### config.mk
export PLATFORM = ihp-sg13g2
export DESIGN_NAME = asic_output_analyzer
export DESIGN_NICKNAME = d
export VERILOG_FILES = /design/src/rtl/asic_analyzer_pkg.sv /design/src/rtl/channel_argmax.sv /design/src/rtl/asic_output_analyzer.sv
export SDC_FILE = /design/constraint.sdc
export NUM_CORES = 1
export LEC_CHECK = 0
export ABC_AREA = 1
export BUFFER_PORTS_ARGS = -buffer_cell sg13g2_buf_1
export CAP_MARGIN = 40
export CORE_MARGIN = 20
export CORE_UTILIZATION = 60
export CTS_CLUSTER_SIZE = 8
export DETAILED_ROUTE_END_ITERATION = 8
export PLACE_DENSITY = 0.84
export REMOVE_ABC_BUFFERS = 1
export SLEW_MARGIN = 20
export SYNTH_ARGS = -nofsm -noshare
export SYNTH_HDL_FRONTEND = slang
export SYNTH_SLANG_ARGS = --single-unit
### constraint.sdc
create_clock -name clk -period 2.6 [get_ports clk]
set_input_delay 0.13 -clock clk [delete_from_list [all_inputs] [get_ports clk]]
set_output_delay 0.13 -clock clk [all_outputs]
set_load 0.05 [all_outputs]
### src/rtl/asic_analyzer_pkg.sv
// Shared types and constants for the XADC output analyzer.
package asic_analyzer_pkg;

  typedef enum logic [2:0] {
    IDLE,
    REQ,
    WAIT,
    ACC,
    CMP,
    PUB
  } state_t;

  localparam logic [6:0] DRP_AUX_BASE = 7'h10;
  localparam int         ADC_W        = 12;

endpackage

### src/rtl/channel_argmax.sv
// Serial running-maximum tracker: one (idx, value) pair per enabled cycle.
// max_idx/max_val include the current input, so the final winner is visible
// combinationally during the last compare cycle. Ties keep the earlier index.
module channel_argmax
  import asic_analyzer_pkg::*;
#(
  parameter int IDX_W = 2,
  parameter int VAL_W = ADC_W
) (
  input  logic             clk,
  input  logic             rst,
  input  logic             start,
  input  logic             en,
  input  logic [IDX_W-1:0] idx,
  input  logic [VAL_W-1:0] value,
  output logic [IDX_W-1:0] max_idx,
  output logic [VAL_W-1:0] max_val
);

  logic [IDX_W-1:0] run_idx;
  logic [VAL_W-1:0] run_val;

  // Candidate winner: restart on start, otherwise replace only on strictly greater
  always_comb begin
    max_idx = run_idx;
    max_val = run_val;
    if (start || (value > run_val)) begin
      max_idx = idx;
      max_val = value;
    end
  end

  // Hold the running maximum between compare cycles
  always_ff @(posedge clk) begin
    if (rst) begin
      run_idx <= '0;
      run_val <= '0;
    end else if (en) begin
      run_idx <= max_idx;
      run_val <= max_val;
    end
  end

endmodule

### src/rtl/asic_output_analyzer.sv
// Scans XADC aux channels over DRP after each end-of-sequence, averages
// 2^AVG_LOG2 scans per channel and publishes the strongest channel.
module asic_output_analyzer
  import asic_analyzer_pkg::*;
#(
  parameter int             NUM_CH      = 4,
  parameter int             AVG_LOG2    = 2,
  parameter logic [11:0]    THRESHOLD   = 12'h400,
  parameter int             DRP_TIMEOUT = 255,
  localparam int            CW          = (NUM_CH > 1) ? $clog2(NUM_CH) : 1
) (
  input  logic          clk,
  input  logic          rst,
  output logic [6:0]    daddr,
  output logic          den,
  output logic          dwe,
  output logic [15:0]   di,
  input  logic [15:0]   do_in,
  input  logic          drdy,
  input  logic          eos,
  output logic [CW-1:0] network_output,
  output logic [11:0]   max_value,
  output logic          result_valid,
  output logic          no_winner,
  output logic          busy,
  output logic          timeout_err
);

  localparam int AW = ADC_W + AVG_LOG2;
  localparam int SW = AVG_LOG2 + 1;
  localparam int TW = $clog2(DRP_TIMEOUT + 1);
  localparam logic [SW-1:0] LAST_SCAN = SW'((1 << AVG_LOG2) - 1);
  localparam logic [CW-1:0] LAST_CH   = CW'(NUM_CH - 1);
  localparam logic [TW-1:0] TO_LIMIT  = TW'(DRP_TIMEOUT - 1);

  state_t           state;
  logic [CW-1:0]    ch;
  logic [CW-1:0]    cmp_idx;
  logic [SW-1:0]    scan_cnt;
  logic [TW-1:0]    tcnt;
  logic [ADC_W-1:0] sample;
  logic [AW-1:0]    acc [NUM_CH];
  logic [ADC_W-1:0] avg_cur;
  logic [CW-1:0]    best_idx;
  logic [ADC_W-1:0] best_val;
  logic             cmp_en;
  logic             cmp_start;
  logic             unused_bits;

  assign dwe         = 1'b0;
  assign di          = 16'h0000;
  assign busy        = (state != IDLE);
  assign unused_bits = ^do_in[3:0];

  assign avg_cur   = ADC_W'(acc[cmp_idx] >> AVG_LOG2);
  assign cmp_en    = (state == CMP);
  assign cmp_start = cmp_en && (cmp_idx == '0);

  channel_argmax #(
    .IDX_W (CW),
    .VAL_W (ADC_W)
  ) u_argmax (
    .clk     (clk),
    .rst     (rst),
    .start   (cmp_start),
    .en      (cmp_en),
    .idx     (cmp_idx),
    .value   (avg_cur),
    .max_idx (best_idx),
    .max_val (best_val)
  );

  // Main sequencer: DRP reads, accumulation, serial compare and publish
  always_ff @(posedge clk) begin
    if (rst) begin
      state          <= IDLE;
      den            <= 1'b0;
      daddr          <= '0;
      network_output <= '0;
      max_value      <= '0;
      result_valid   <= 1'b0;
      no_winner      <= 1'b0;
      timeout_err    <= 1'b0;
      ch             <= '0;
      cmp_idx        <= '0;
      scan_cnt       <= '0;
      tcnt           <= '0;
      sample         <= '0;
      for (int i = 0; i < NUM_CH; i++) acc[i] <= '0;
    end else begin
      den          <= 1'b0;
      result_valid <= 1'b0;
      timeout_err  <= 1'b0;
      case (state)
        IDLE: begin
          if (eos) begin
            ch    <= '0;
            den   <= 1'b1;
            daddr <= DRP_AUX_BASE;
            state <= REQ;
          end
        end
        REQ: begin
          tcnt  <= TW'(1);
          state <= WAIT;
        end
        WAIT: begin
          if (drdy) begin
            sample <= do_in[15:4];
            state  <= ACC;
          end else if (tcnt >= TO_LIMIT) begin
            timeout_err <= 1'b1;
            scan_cnt    <= '0;
            tcnt        <= '0;
            for (int i = 0; i < NUM_CH; i++) acc[i] <= '0;
            state       <= IDLE;
          end else begin
            tcnt <= tcnt + 1'b1;
          end
        end
        ACC: begin
          acc[ch] <= acc[ch] + AW'(sample);
          if (ch != LAST_CH) begin
            ch    <= ch + 1'b1;
            den   <= 1'b1;
            daddr <= DRP_AUX_BASE + 7'(ch) + 7'd1;
            state <= REQ;
          end else begin
            scan_cnt <= scan_cnt + 1'b1;
            if (scan_cnt == LAST_SCAN) begin
              cmp_idx <= '0;
              state   <= CMP;
            end else begin
              state <= IDLE;
            end
          end
        end
        CMP: begin
          if (cmp_idx == LAST_CH) begin
            if (best_val >= THRESHOLD) begin
              network_output <= best_idx;
              max_value      <= best_val;
              no_winner      <= 1'b0;
            end else begin
              no_winner <= 1'b1;
            end
            result_valid <= 1'b1;
            state        <= PUB;
          end else begin
            cmp_idx <= cmp_idx + 1'b1;
          end
        end
        PUB: begin
          scan_cnt <= '0;
          cmp_idx  <= '0;
          for (int i = 0; i < NUM_CH; i++) acc[i] <= '0;
          state    <= IDLE;
        end
        default: state <= IDLE;
      endcase
    end
  end

endmodule

==> flow_summary.ini, run 1 <==
[outcome]
outcome = finished, violations left
violations = max-fanout violations

[timing]
slew_viol_final = 0
hold_violations = 0
fin_skew_ps = 7.59
fin_crit_sh = 0.902
min_period_ps = 2350
tightest_slew_ps = 376
drv_fanout = 1
rsz0062_at_grt = false
fmax_mhz = 426
finalSetupViolations = 0
tns_ps = 0
slew_headroom = 0.850

[clock_tree]
clk_latency_ps = 370
cts.root.buffer_cell = buf_8
clkTransAtPathRegs_ps = 30
cts_tree = built
htreeDepth = 5
cts.sinks = 124
cts_made_buffers = 49
cts_buffer_depth = 3

[logic_synthesis]
synth_ff_type = dfrbpq_1
syn_area_um2 = 12800
ys_ff_latch = 124
yosys_warnings = 1
yosysSeqAreaShare = 0.476
synth_cell_types = 35
avgSynthCellArea_um2 = 14.5
netlist_instances = 879

[run]
maxCapViolCount = 0

[die]
die_area_um2 = 34500
n_tap_cell = 0
die_w_um = 186
die_h_um = 186
coreArea_um2 = 20300
start_util = 0.627
io_pins = 63
num_rows = 37

[setup_path]
slowest_delay_ps = 230
critPathSlowestCell = dfrbpq_2
start_kind = flip-flop
path_common_cell = o21ai_1
cp_max_fo = 8
arrival_ps = 2590
required_ps = 2840
cp_cell_sequence = buf_4 -> buf_8 -> a21oi_1 -> o21ai_1 -> nand2_1 -> inv_1 -> o21ai_1 -> o21ai_1 -> nand2_1 -> nor2_1 -> nor3_2 -> nand3_1 -> o21ai_1 -> nor2_2 -> nand2_2 -> nand2_2 -> inv_4 -> buf_2 -> nor2_2 -> a21oi_2 -> nor2_2
end_kind = flip-flop
path_class = flip-flop to flip-flop

[grt]
overflow = 0
antenna_found_initial = 0
grt_pass1_wl_um = 40600
grt_max_degree = 17
grt_pass1_vias = 6276
grt_usage = 0.103

[layout]
fin_cells = 1122
num_antenna_cells = 0
areaGrowthSynthToFinish_pct = 21.3
drive_gt1_frac = 0.111
final_nets = 1140
final_common_cell = nand2_1
final_cell_mix = nand2_1, o21ai_1, tiehi

[routing]
drt-wirelength-per-cell_um = 22.9
route.layer.metal2.wl_um = 12900
dr_wl_metal4_um = 2060
via_per_inst = 5.74
wl_metal3_um = 10700
vias = 6442
drcViolationCount = 0
drtAntennaViolNets = 0
drt-total-wl_um = 25700
drtIter0Drc = 451
drtPass1Iterations = 5

[place]
dp_hpwl_um = 18500
numPortBuffers = 38
place.gp.congestion = 0.498
dp.cells = 1054

[power_and_ir_drop]
combPwrFrac = 0.060
sw_frac_of_total = 0.180
powerDensity_nw_per_um2 = 359
clkPwrFrac = 0.461
peakVddDrop_v = 0.00754
p_leak_uw = 0.413
p_seq_frac = 0.479
switchingPower_uw = 1000
cell_internal_pwr_uw = 4550

[hold_path]
worstHoldPathType = primary input to flip-flop
==> power groups by stage <==
| stage | clock (uW) | sequential (uW) | combinational (uW) |
|---|---|---|---|
| final | 2560 | 2660 | 333 |
| after global routing | 2670 | 2660 | 367 |
| after CTS | 2550 | 2660 | 320 |
| after detailed placement | 0 | 2680 | 305 |
| after global placement | 0 | 2680 | 296 |
| after floorplan | 0 | 2690 | 206 |
==> synth_stat cells, drive strengths merged (10+ instances only) <==
cell type / count / area share
dfrbpq: 124 / 0.48
xnor2: 10 / 0.011
a21oi: 97 / 0.074
nor3: 18 / 0.014
a22oi: 18 / 0.015
buf: 56 / 0.060
inv: 112 / 0.050
o21ai: 130 / 0.092
nand2: 184 / 0.11
nor2: 66 / 0.044
nand3: 27 / 0.019
==> final timing paths <==
| check | from | endpoint | slack, ps | cells past startpoint |
|---|---|---|---|---|
| setup / recovery | flip-flop | max_value[4] | 250 | 21 |
| hold / removal | rst | max_value[0] | 80 | 2 |
| setup reg to reg | flip-flop | max_value[4] | 250 | 21 |
| hold reg to reg | acc[2][13] | acc[2][13] | 290 | 2 |
==> final cells by class <==
cell class	instances	area, um^2
multi-input combinational	585	5260
fill	842	4860
tie	144	1050
clock inverter	4	21.8
sequential	124	6080
clock buffer	49	1500
timing repair buffer	104	924
inverter	112	642
==> layer usage <==
layer	global-route usage	part of all wire	up-vias
Metal1	-	-	3280
Metal2	0.263	0.50	2836
Metal3	0.154	0.42	320
Metal4	0.00814	0.080	6
Metal5	0	0.0017	-
==> timing repair <==
action                                  in CTS  in global routing
endpoints found under the hold margin       13                  1
resized for setup                            0                  5
hold buffers                                13                  1
setup buffers                                0                  1
endpoints found under the setup margin       0                  8
==> stage by stage <==
| step | setup slack, ps | power (uW) | util | instance area (um^2) | hold slack, ps |
|---|---|---|---|---|---|
| CTS | 154 | 5540 | 0.759 | 15400 | 17.9 |
| floorplan | -19.2 | 2900 | - | 13000 | 183 |
| global placement | 266 | 2980 | 0.674 | 13700 | 274 |
| detailed placement | 205 | 2990 | 0.674 | 13700 | 283 |
| finish | 254 | 5550 | 0.761 | 15500 | 83.3 |
| global route | 3.05 | 5700 | 0.761 | 15500 | 61.2 |
==> cell families (layout without fill, tap and decap cells) <==
| group | Yosys count | in the layout | share of synthesized area |
|---|---|---|---|
| other | 2 | 144 | 0.00114 |
| buffers and inverters | 168 | 269 | 0.110 |
| xor gates and xnor gates | 15 | 15 | 0.0171 |
| AOI/OAI and AO/OA | 250 | 250 | 0.187 |
| and+or+nand+nor | 320 | 320 | 0.208 |
| DFF | 124 | 124 | 0.476 |
==> state kept, by name, summed over array words and instances, names as in the netlist, named ones only <==
| name | count |
|---|---|
| daddr | 3 |
| cmp_idx | 2 |
| scan_cnt | 3 |
| no_winner | 1 |
| u_argmax.run_idx | 2 |
| result_valid | 1 |
| sample | 12 |
| u_argmax.run_val | 12 |
| tcnt | 8 |
| den | 1 |
| network_output | 2 |
| max_value | 12 |
| ch | 1 |
| timeout_err | 1 |
| acc | 56 |
| state | 3 |
==> worst max-delay path: cells and delay by family (launching register included) <==
kind | cells | cell delay [ps]
and+or+nand+nor | 10 | 820
DFF | 1 | 230
AOI/OAI and AO/OA | 6 | 650
buffers and inverters | 5 | 520
No activity file was read; power rests on OpenSTA's default activity.
==> inputs of run 2 (changes only) <==
--- a/config.mk
+++ b/config.mk
@@ -12,6 +12,7 @@
 export CORE_UTILIZATION = 60
 export CTS_CLUSTER_SIZE = 8
 export DETAILED_ROUTE_END_ITERATION = 8
+export HOLD_SLACK_MARGIN = 0.12
 export PLACE_DENSITY = 0.84
 export REMOVE_ABC_BUFFERS = 1
 export SLEW_MARGIN = 20
==> run 2 against run 1 <==
Against the previous run: core utilization increased by 0.080 points; die area unchanged; power increased by 0.13%; global-route usage is 0.11 points higher; cell count hardly changed; design area is 0.11% higher; worst setup slack worse by 9.4 ps; worst hold slack gained 200 ps; sequential share of layout area hardly changed; the flow still finishes with violations (max-fanout violations); combinational power increased by 1%; routed wire length up 1.7%.
==> flow_summary.ini, run 2 (synthesized netlist as in run 1, its figures left out) <==
[hold_path]
hold_start = acc[2][13]
worstHoldEndpoint = acc[2][13]
whs_path_depth = 2
worstHoldPathType = flip-flop to flip-flop

[place]
dp_slack_ps = 205
place.gp.congestion = 0.498
post_dp_cell_area_um2 = 13700
dp_hpwl_um = 18500
numPortBuffers = 38

[routing]
drcViolationCount = 0
via_per_inst = 5.78
drtIter0Drc = 473
vias = 6493
drtAntennaViolNets = 0
drtPass1Iterations = 4
drt-total-wl_um = 26200
drt-wirelength-per-cell_um = 23.3

[setup_path]
required_ps = 2840
start_kind = flip-flop
cp_max_fo = 8
path_class = flip-flop to flip-flop
cpLargestDelayFamily = compound AO/OA/AOI/OAI gates
critPathSlowestCell = dfrbpq_2
rr_endpoint = max_value[4]
slowest_delay_ps = 250
arrival_ps = 2600
ff2ff_setup_slack_ps = 240
cp_cell_sequence = buf_4 -> buf_8 -> buf_1 -> a21oi_1 -> a22oi_1 -> nor2_1 -> o21ai_1 -> a221oi_1 -> nand2_2 -> nand3_1 -> o21ai_1 -> nor2_2 -> nand2_2 -> nand2_2 -> inv_4 -> buf_2 -> nor2_2 -> a21oi_2 -> nor2_2
reg2reg_depth = 19
end_kind = flip-flop
crit_buf_inv = 5

[power_and_ir_drop]
peakVddDrop_v = 0.00755
p_leak_uw = 0.412
powerDensity_nw_per_um2 = 359
cell_internal_pwr_uw = 4550
sw_frac_of_total = 0.181
switchingPower_uw = 1010
clkPwrFrac = 0.460
combPwrFrac = 0.061
power_uw = 5560
p_seq_frac = 0.479

[timing]
fin_skew_ps = 6.42
rsz0062_at_grt = false
finalSetupViolations = 0
slew_viol_final = 0
fin_crit_sh = 0.906
slew_headroom = 0.851
fmax_mhz = 424
fin_hold_ws_ps = 287
drv_fanout = 1
min_period_ps = 2360
worst_slack_ps = 244
hold_violations = 0
tightest_slew_ps = 374

[grt]
antenna_found_initial = 0
use_metal2 = 0.268
grt.metal3_usage = 0.155
grt_pass1_wl_um = 41000
grt_pass1_vias = 6292
grt_usage = 0.104
use_metal4 = 0.00788
grt_max_degree = 17
top_usage_layer = Metal2
overflow = 0

[clock_tree]
cts_made_buffers = 49
cts_tree = built
cts_buffer_depth = 3
cts.root.buffer_cell = buf_8
clk_latency_ps = 370
clkTransAtPathRegs_ps = 20
cts.sinks = 124
htreeDepth = 5

[outcome]
violations = max-fanout violations
outcome = finished, violations left

[layout]
final_cell_mix = nand2_1, o21ai_1, tiehi
num_antenna_cells = 0
final_common_cell = nand2_1
final_nets = 1141
drive_gt1_frac = 0.110
fin_util = 0.762
fin_area_um2 = 15500
areaGrowthSynthToFinish_pct = 21.4
largest_reg_flops = 56
fill_cells = 847
largest_register = acc

[die]
io_pins = 63
num_rows = 37
die_w_um = 186
n_tap_cell = 0
die_area_um2 = 34500
coreArea_um2 = 20300
die_h_um = 186
start_util = 0.627

[run]
maxCapViolCount = 0
## run 2: cell types whose count changed in the layout (fill, tap and decap cells not counted)
cell,change
dlygate4sd3_1,+1
## run 2: what timing repair did
action	4_1_cts	5_1_grt
endpoints found under the setup margin	0	8
setup buffers	0	1
hold endpoints to repair	21	0
resized for setup	0	5
hold buffers	15	0
## run 2: how the worst max path moves through the flow
stage | slack (ps) | depth (start not counted) | end | start
floorplan | -20 | 18 | max_value[0] | flip-flop
global placement | 270 | 19 | max_value[3] | flip-flop
detailed placement | 200 | 19 | max_value[8] | flip-flop
CTS | 150 | 19 | max_value[8] | flip-flop
global route | 3 | 21 | max_value[4] | flip-flop
finish | 240 | 19 | max_value[4] | flip-flop
## run 2: tightest hold or removal path, stage by stage, from the launching register on
cell and delay [ps]:
dfrbpq_1 170, nand2_1 40, nand2_1 40
## run 2: metrics by stage
step | TNS, ps | std cells
3_3_place_gp | 0 | 1054
3_5_place_dp | 0 | 1054
6_report | 0 | 1123
5_1_grt | 0 | 1123
2_1_floorplan | -192 | 965
4_1_cts | 0 | 1122
## run 2: area by class of cell
cell class	instances	area [um^2]	share of cell area
sequential	124	6080	0.392
multi-input combinational	585	5260	0.340
clock buffer	49	1500	0.0971
tie	144	1050	0.0674
timing repair buffer	105	940	0.0607
inverter	112	642	0.0415
clock inverter	4	21.8	0.00141
## run 2: layer usage
| layer | wire length [um] | share of wire |
|---|---|---|
| Metal5 | 40 | 0.0015 |
| Metal3 | 10800 | 0.41 |
| Metal4 | 2050 | 0.078 |
| Metal2 | 13300 | 0.51 |
## run 2: power by group through the flow
stage | clock network (uW) | registers (uW) | logic, uW
2_1_floorplan | 0 | 2690 | 206
3_3_place_gp | 0 | 2680 | 296
3_5_place_dp | 0 | 2680 | 305
4_1_cts | 2550 | 2660 | 322
5_1_grt | 2670 | 2660 | 370
6_report | 2560 | 2660 | 337
==> inputs of run 3 (changes only) <==
==> constraint.sdc (replaced) <==
create_clock -name clk -period 2.8 [get_ports clk]
set_input_delay 0.14 -clock clk [delete_from_list [all_inputs] [get_ports clk]]
set_output_delay 0.14 -clock clk [all_outputs]
set_load 0.05 [all_outputs]
==> run 3 against run 2 <==
Against the previous run: the flow still finishes with violations (max-fanout violations); combinational power shrank 8.9%; die area is the same; power shrank 7.4%; design area shrank 0.12%; critical endpoint is now max_value[7].
==> flow_summary.ini, run 3 (synthesized netlist as in run 1, its figures left out) <==
[outcome]
outcome = finished, violations left
violations = max-fanout violations

[routing]
drtPass1Iterations = 4
drt-total-wl_um = 25700
drt-wirelength-per-cell_um = 22.8
vias = 6490
drcViolationCount = 0
via_per_inst = 5.76
wl_metal3_um = 10700
route.layer.metal2.wl_um = 13400
drtAntennaViolNets = 0
drtIter0Drc = 479
dr_wl_metal4_um = 1610

[setup_path]
path_class = flip-flop to flip-flop
end_kind = flip-flop
start_kind = flip-flop
arrival_ps = 2800
rr_endpoint = max_value[7]
required_ps = 3040
ff2ff_setup_slack_ps = 240
reg2reg_depth = 19
cp_max_fo = 8

[layout]
num_antenna_cells = 0
largest_reg_flops = 56
final_cell_mix = nand2_1, o21ai_1, dfrbpq_1, tiehi, inv_1
fin_cells = 1126
drive_gt1_frac = 0.106
fin_util = 0.761
final_nets = 1144
final_common_cell = nand2_1
largest_register = acc
areaGrowthSynthToFinish_pct = 21.3

[grt]
antenna_found_initial = 0
grt_max_degree = 17
grt_pass1_vias = 6328
grt_pass1_wl_um = 40600
overflow = 0
grt_usage = 0.102

[power_and_ir_drop]
peakVddDrop_v = 0.00714
p_leak_uw = 0.416
powerDensity_nw_per_um2 = 333
p_seq_frac = 0.480
switchingPower_uw = 919
clkPwrFrac = 0.460
combPwrFrac = 0.060
sw_frac_of_total = 0.179
cell_internal_pwr_uw = 4230

[timing]
fin_crit_sh = 0.913
slew_viol_final = 0
tightest_slew_ps = 358
hold_violations = 0
fmax_mhz = 391
finalSetupViolations = 0
worst_slack_ps = 242
fin_hold_ws_ps = 285
min_period_ps = 2560
fin_skew_ps = 7.49
slew_headroom = 0.857
drv_fanout = 1

[clock_tree]
clkTransAtPathRegs_ps = 20
cts_tree = built
cts.sinks = 124
htreeDepth = 5
clk_latency_ps = 360
cts.root.buffer_cell = buf_8
cts_buffer_depth = 3
cts_made_buffers = 49

[die]
die_w_um = 186
start_util = 0.627
num_rows = 37
io_pins = 63
coreArea_um2 = 20300
n_tap_cell = 0
die_h_um = 186
die_area_um2 = 34500

[run]
maxCapViolCount = 0

[place]
numPortBuffers = 38
dp.cells = 1056
dp_hpwl_um = 18600
place.gp.congestion = 0.498
dp_slack_ps = 273

[hold_path]
worstHoldPathType = flip-flop to flip-flop
hold_start = daddr[2]
worstHoldEndpoint = daddr[2]
whs_path_depth = 1
-- run 3: cell count changes in the layout (fill, tap and decap cells not counted) --
cell | previous run | this run
dfrbpq_2 | 2 | 0
dfrbpq_1 | 122 | 124
buf_1 | 84 | 90
buf_8 | 34 | 33
buf_4 | 3 | 0
buf_2 | 2 | 3
-- run 3: how the worst max path moves through the flow --
stage	startpoint	to	depth (start not counted)
global route	flip-flop	max_value[7]	20
finish	flip-flop	max_value[7]	19
CTS	flip-flop	max_value[3]	20
floorplan	flip-flop	max_value[0]	18
detailed placement	flip-flop	max_value[3]	20
global placement	flip-flop	max_value[3]	20
-- run 3: timing repair --
action	in CTS	in global routing
hold buffers	15	0
resized for setup	0	2
endpoints found under the hold margin	20	0
setup endpoints to repair	0	6
setup buffers	0	2
-- run 3: critical path, stage by stage (launching register included) --
cell and delay [ps]:
dfrbpq_1 270, buf_1 200, buf_1 150, a21oi_1 90, o21ai_1 80, nand2_2 120, nor2_1 90, a21oi_1 60
nand3_1 80, nor2_1 70, nor3_2 100, nand3_1 220, buf_1 140, buf_1 100, buf_1 140, buf_1 160
o21ai_1 190, nor2_2 80, a21oi_2 70, nor2_2 30
-- run 3: final cells by class --
type / instances / area [um^2]
clock buffers: 49 / 1500
clock inverters: 4 / 21.8
fillers: 832 / 4860
inverters: 112 / 642
multi-input cells: 585 / 5260
flip-flops and latches: 124 / 6070
tie cells: 144 / 1050
repair buffers: 108 / 925
-- run 3: routing by layer --
layer	vias to the layer above	part of all wire	GRT usage
Metal2	2932	0.52	0.262
Metal5	-	0	0
Metal1	3297	-	-
Metal4	0	0.063	0.00499
Metal3	261	0.42	0.154
-- run 3: metrics by stage --
stage          total power [uW]  area (um^2)  setup TNS (ps)
6_report                   5150        15500               0
5_1_grt                    5280        15500           -9.00
4_1_cts                    5140        15500               0
3_5_place_dp               2770        13700               0
3_3_place_gp               2760        13700               0
2_1_floorplan              2690        13000               0
-- run 3: power by group through the flow --
stage               sequential (uW)  clock [uW]  combinational [uW]
finish                         2470        2370                 307
global route                   2470        2460                 339
CTS                            2470        2370                 298
detailed placement             2490           0                 282
global placement               2490           0                 274
floorplan                      2500           0                 191
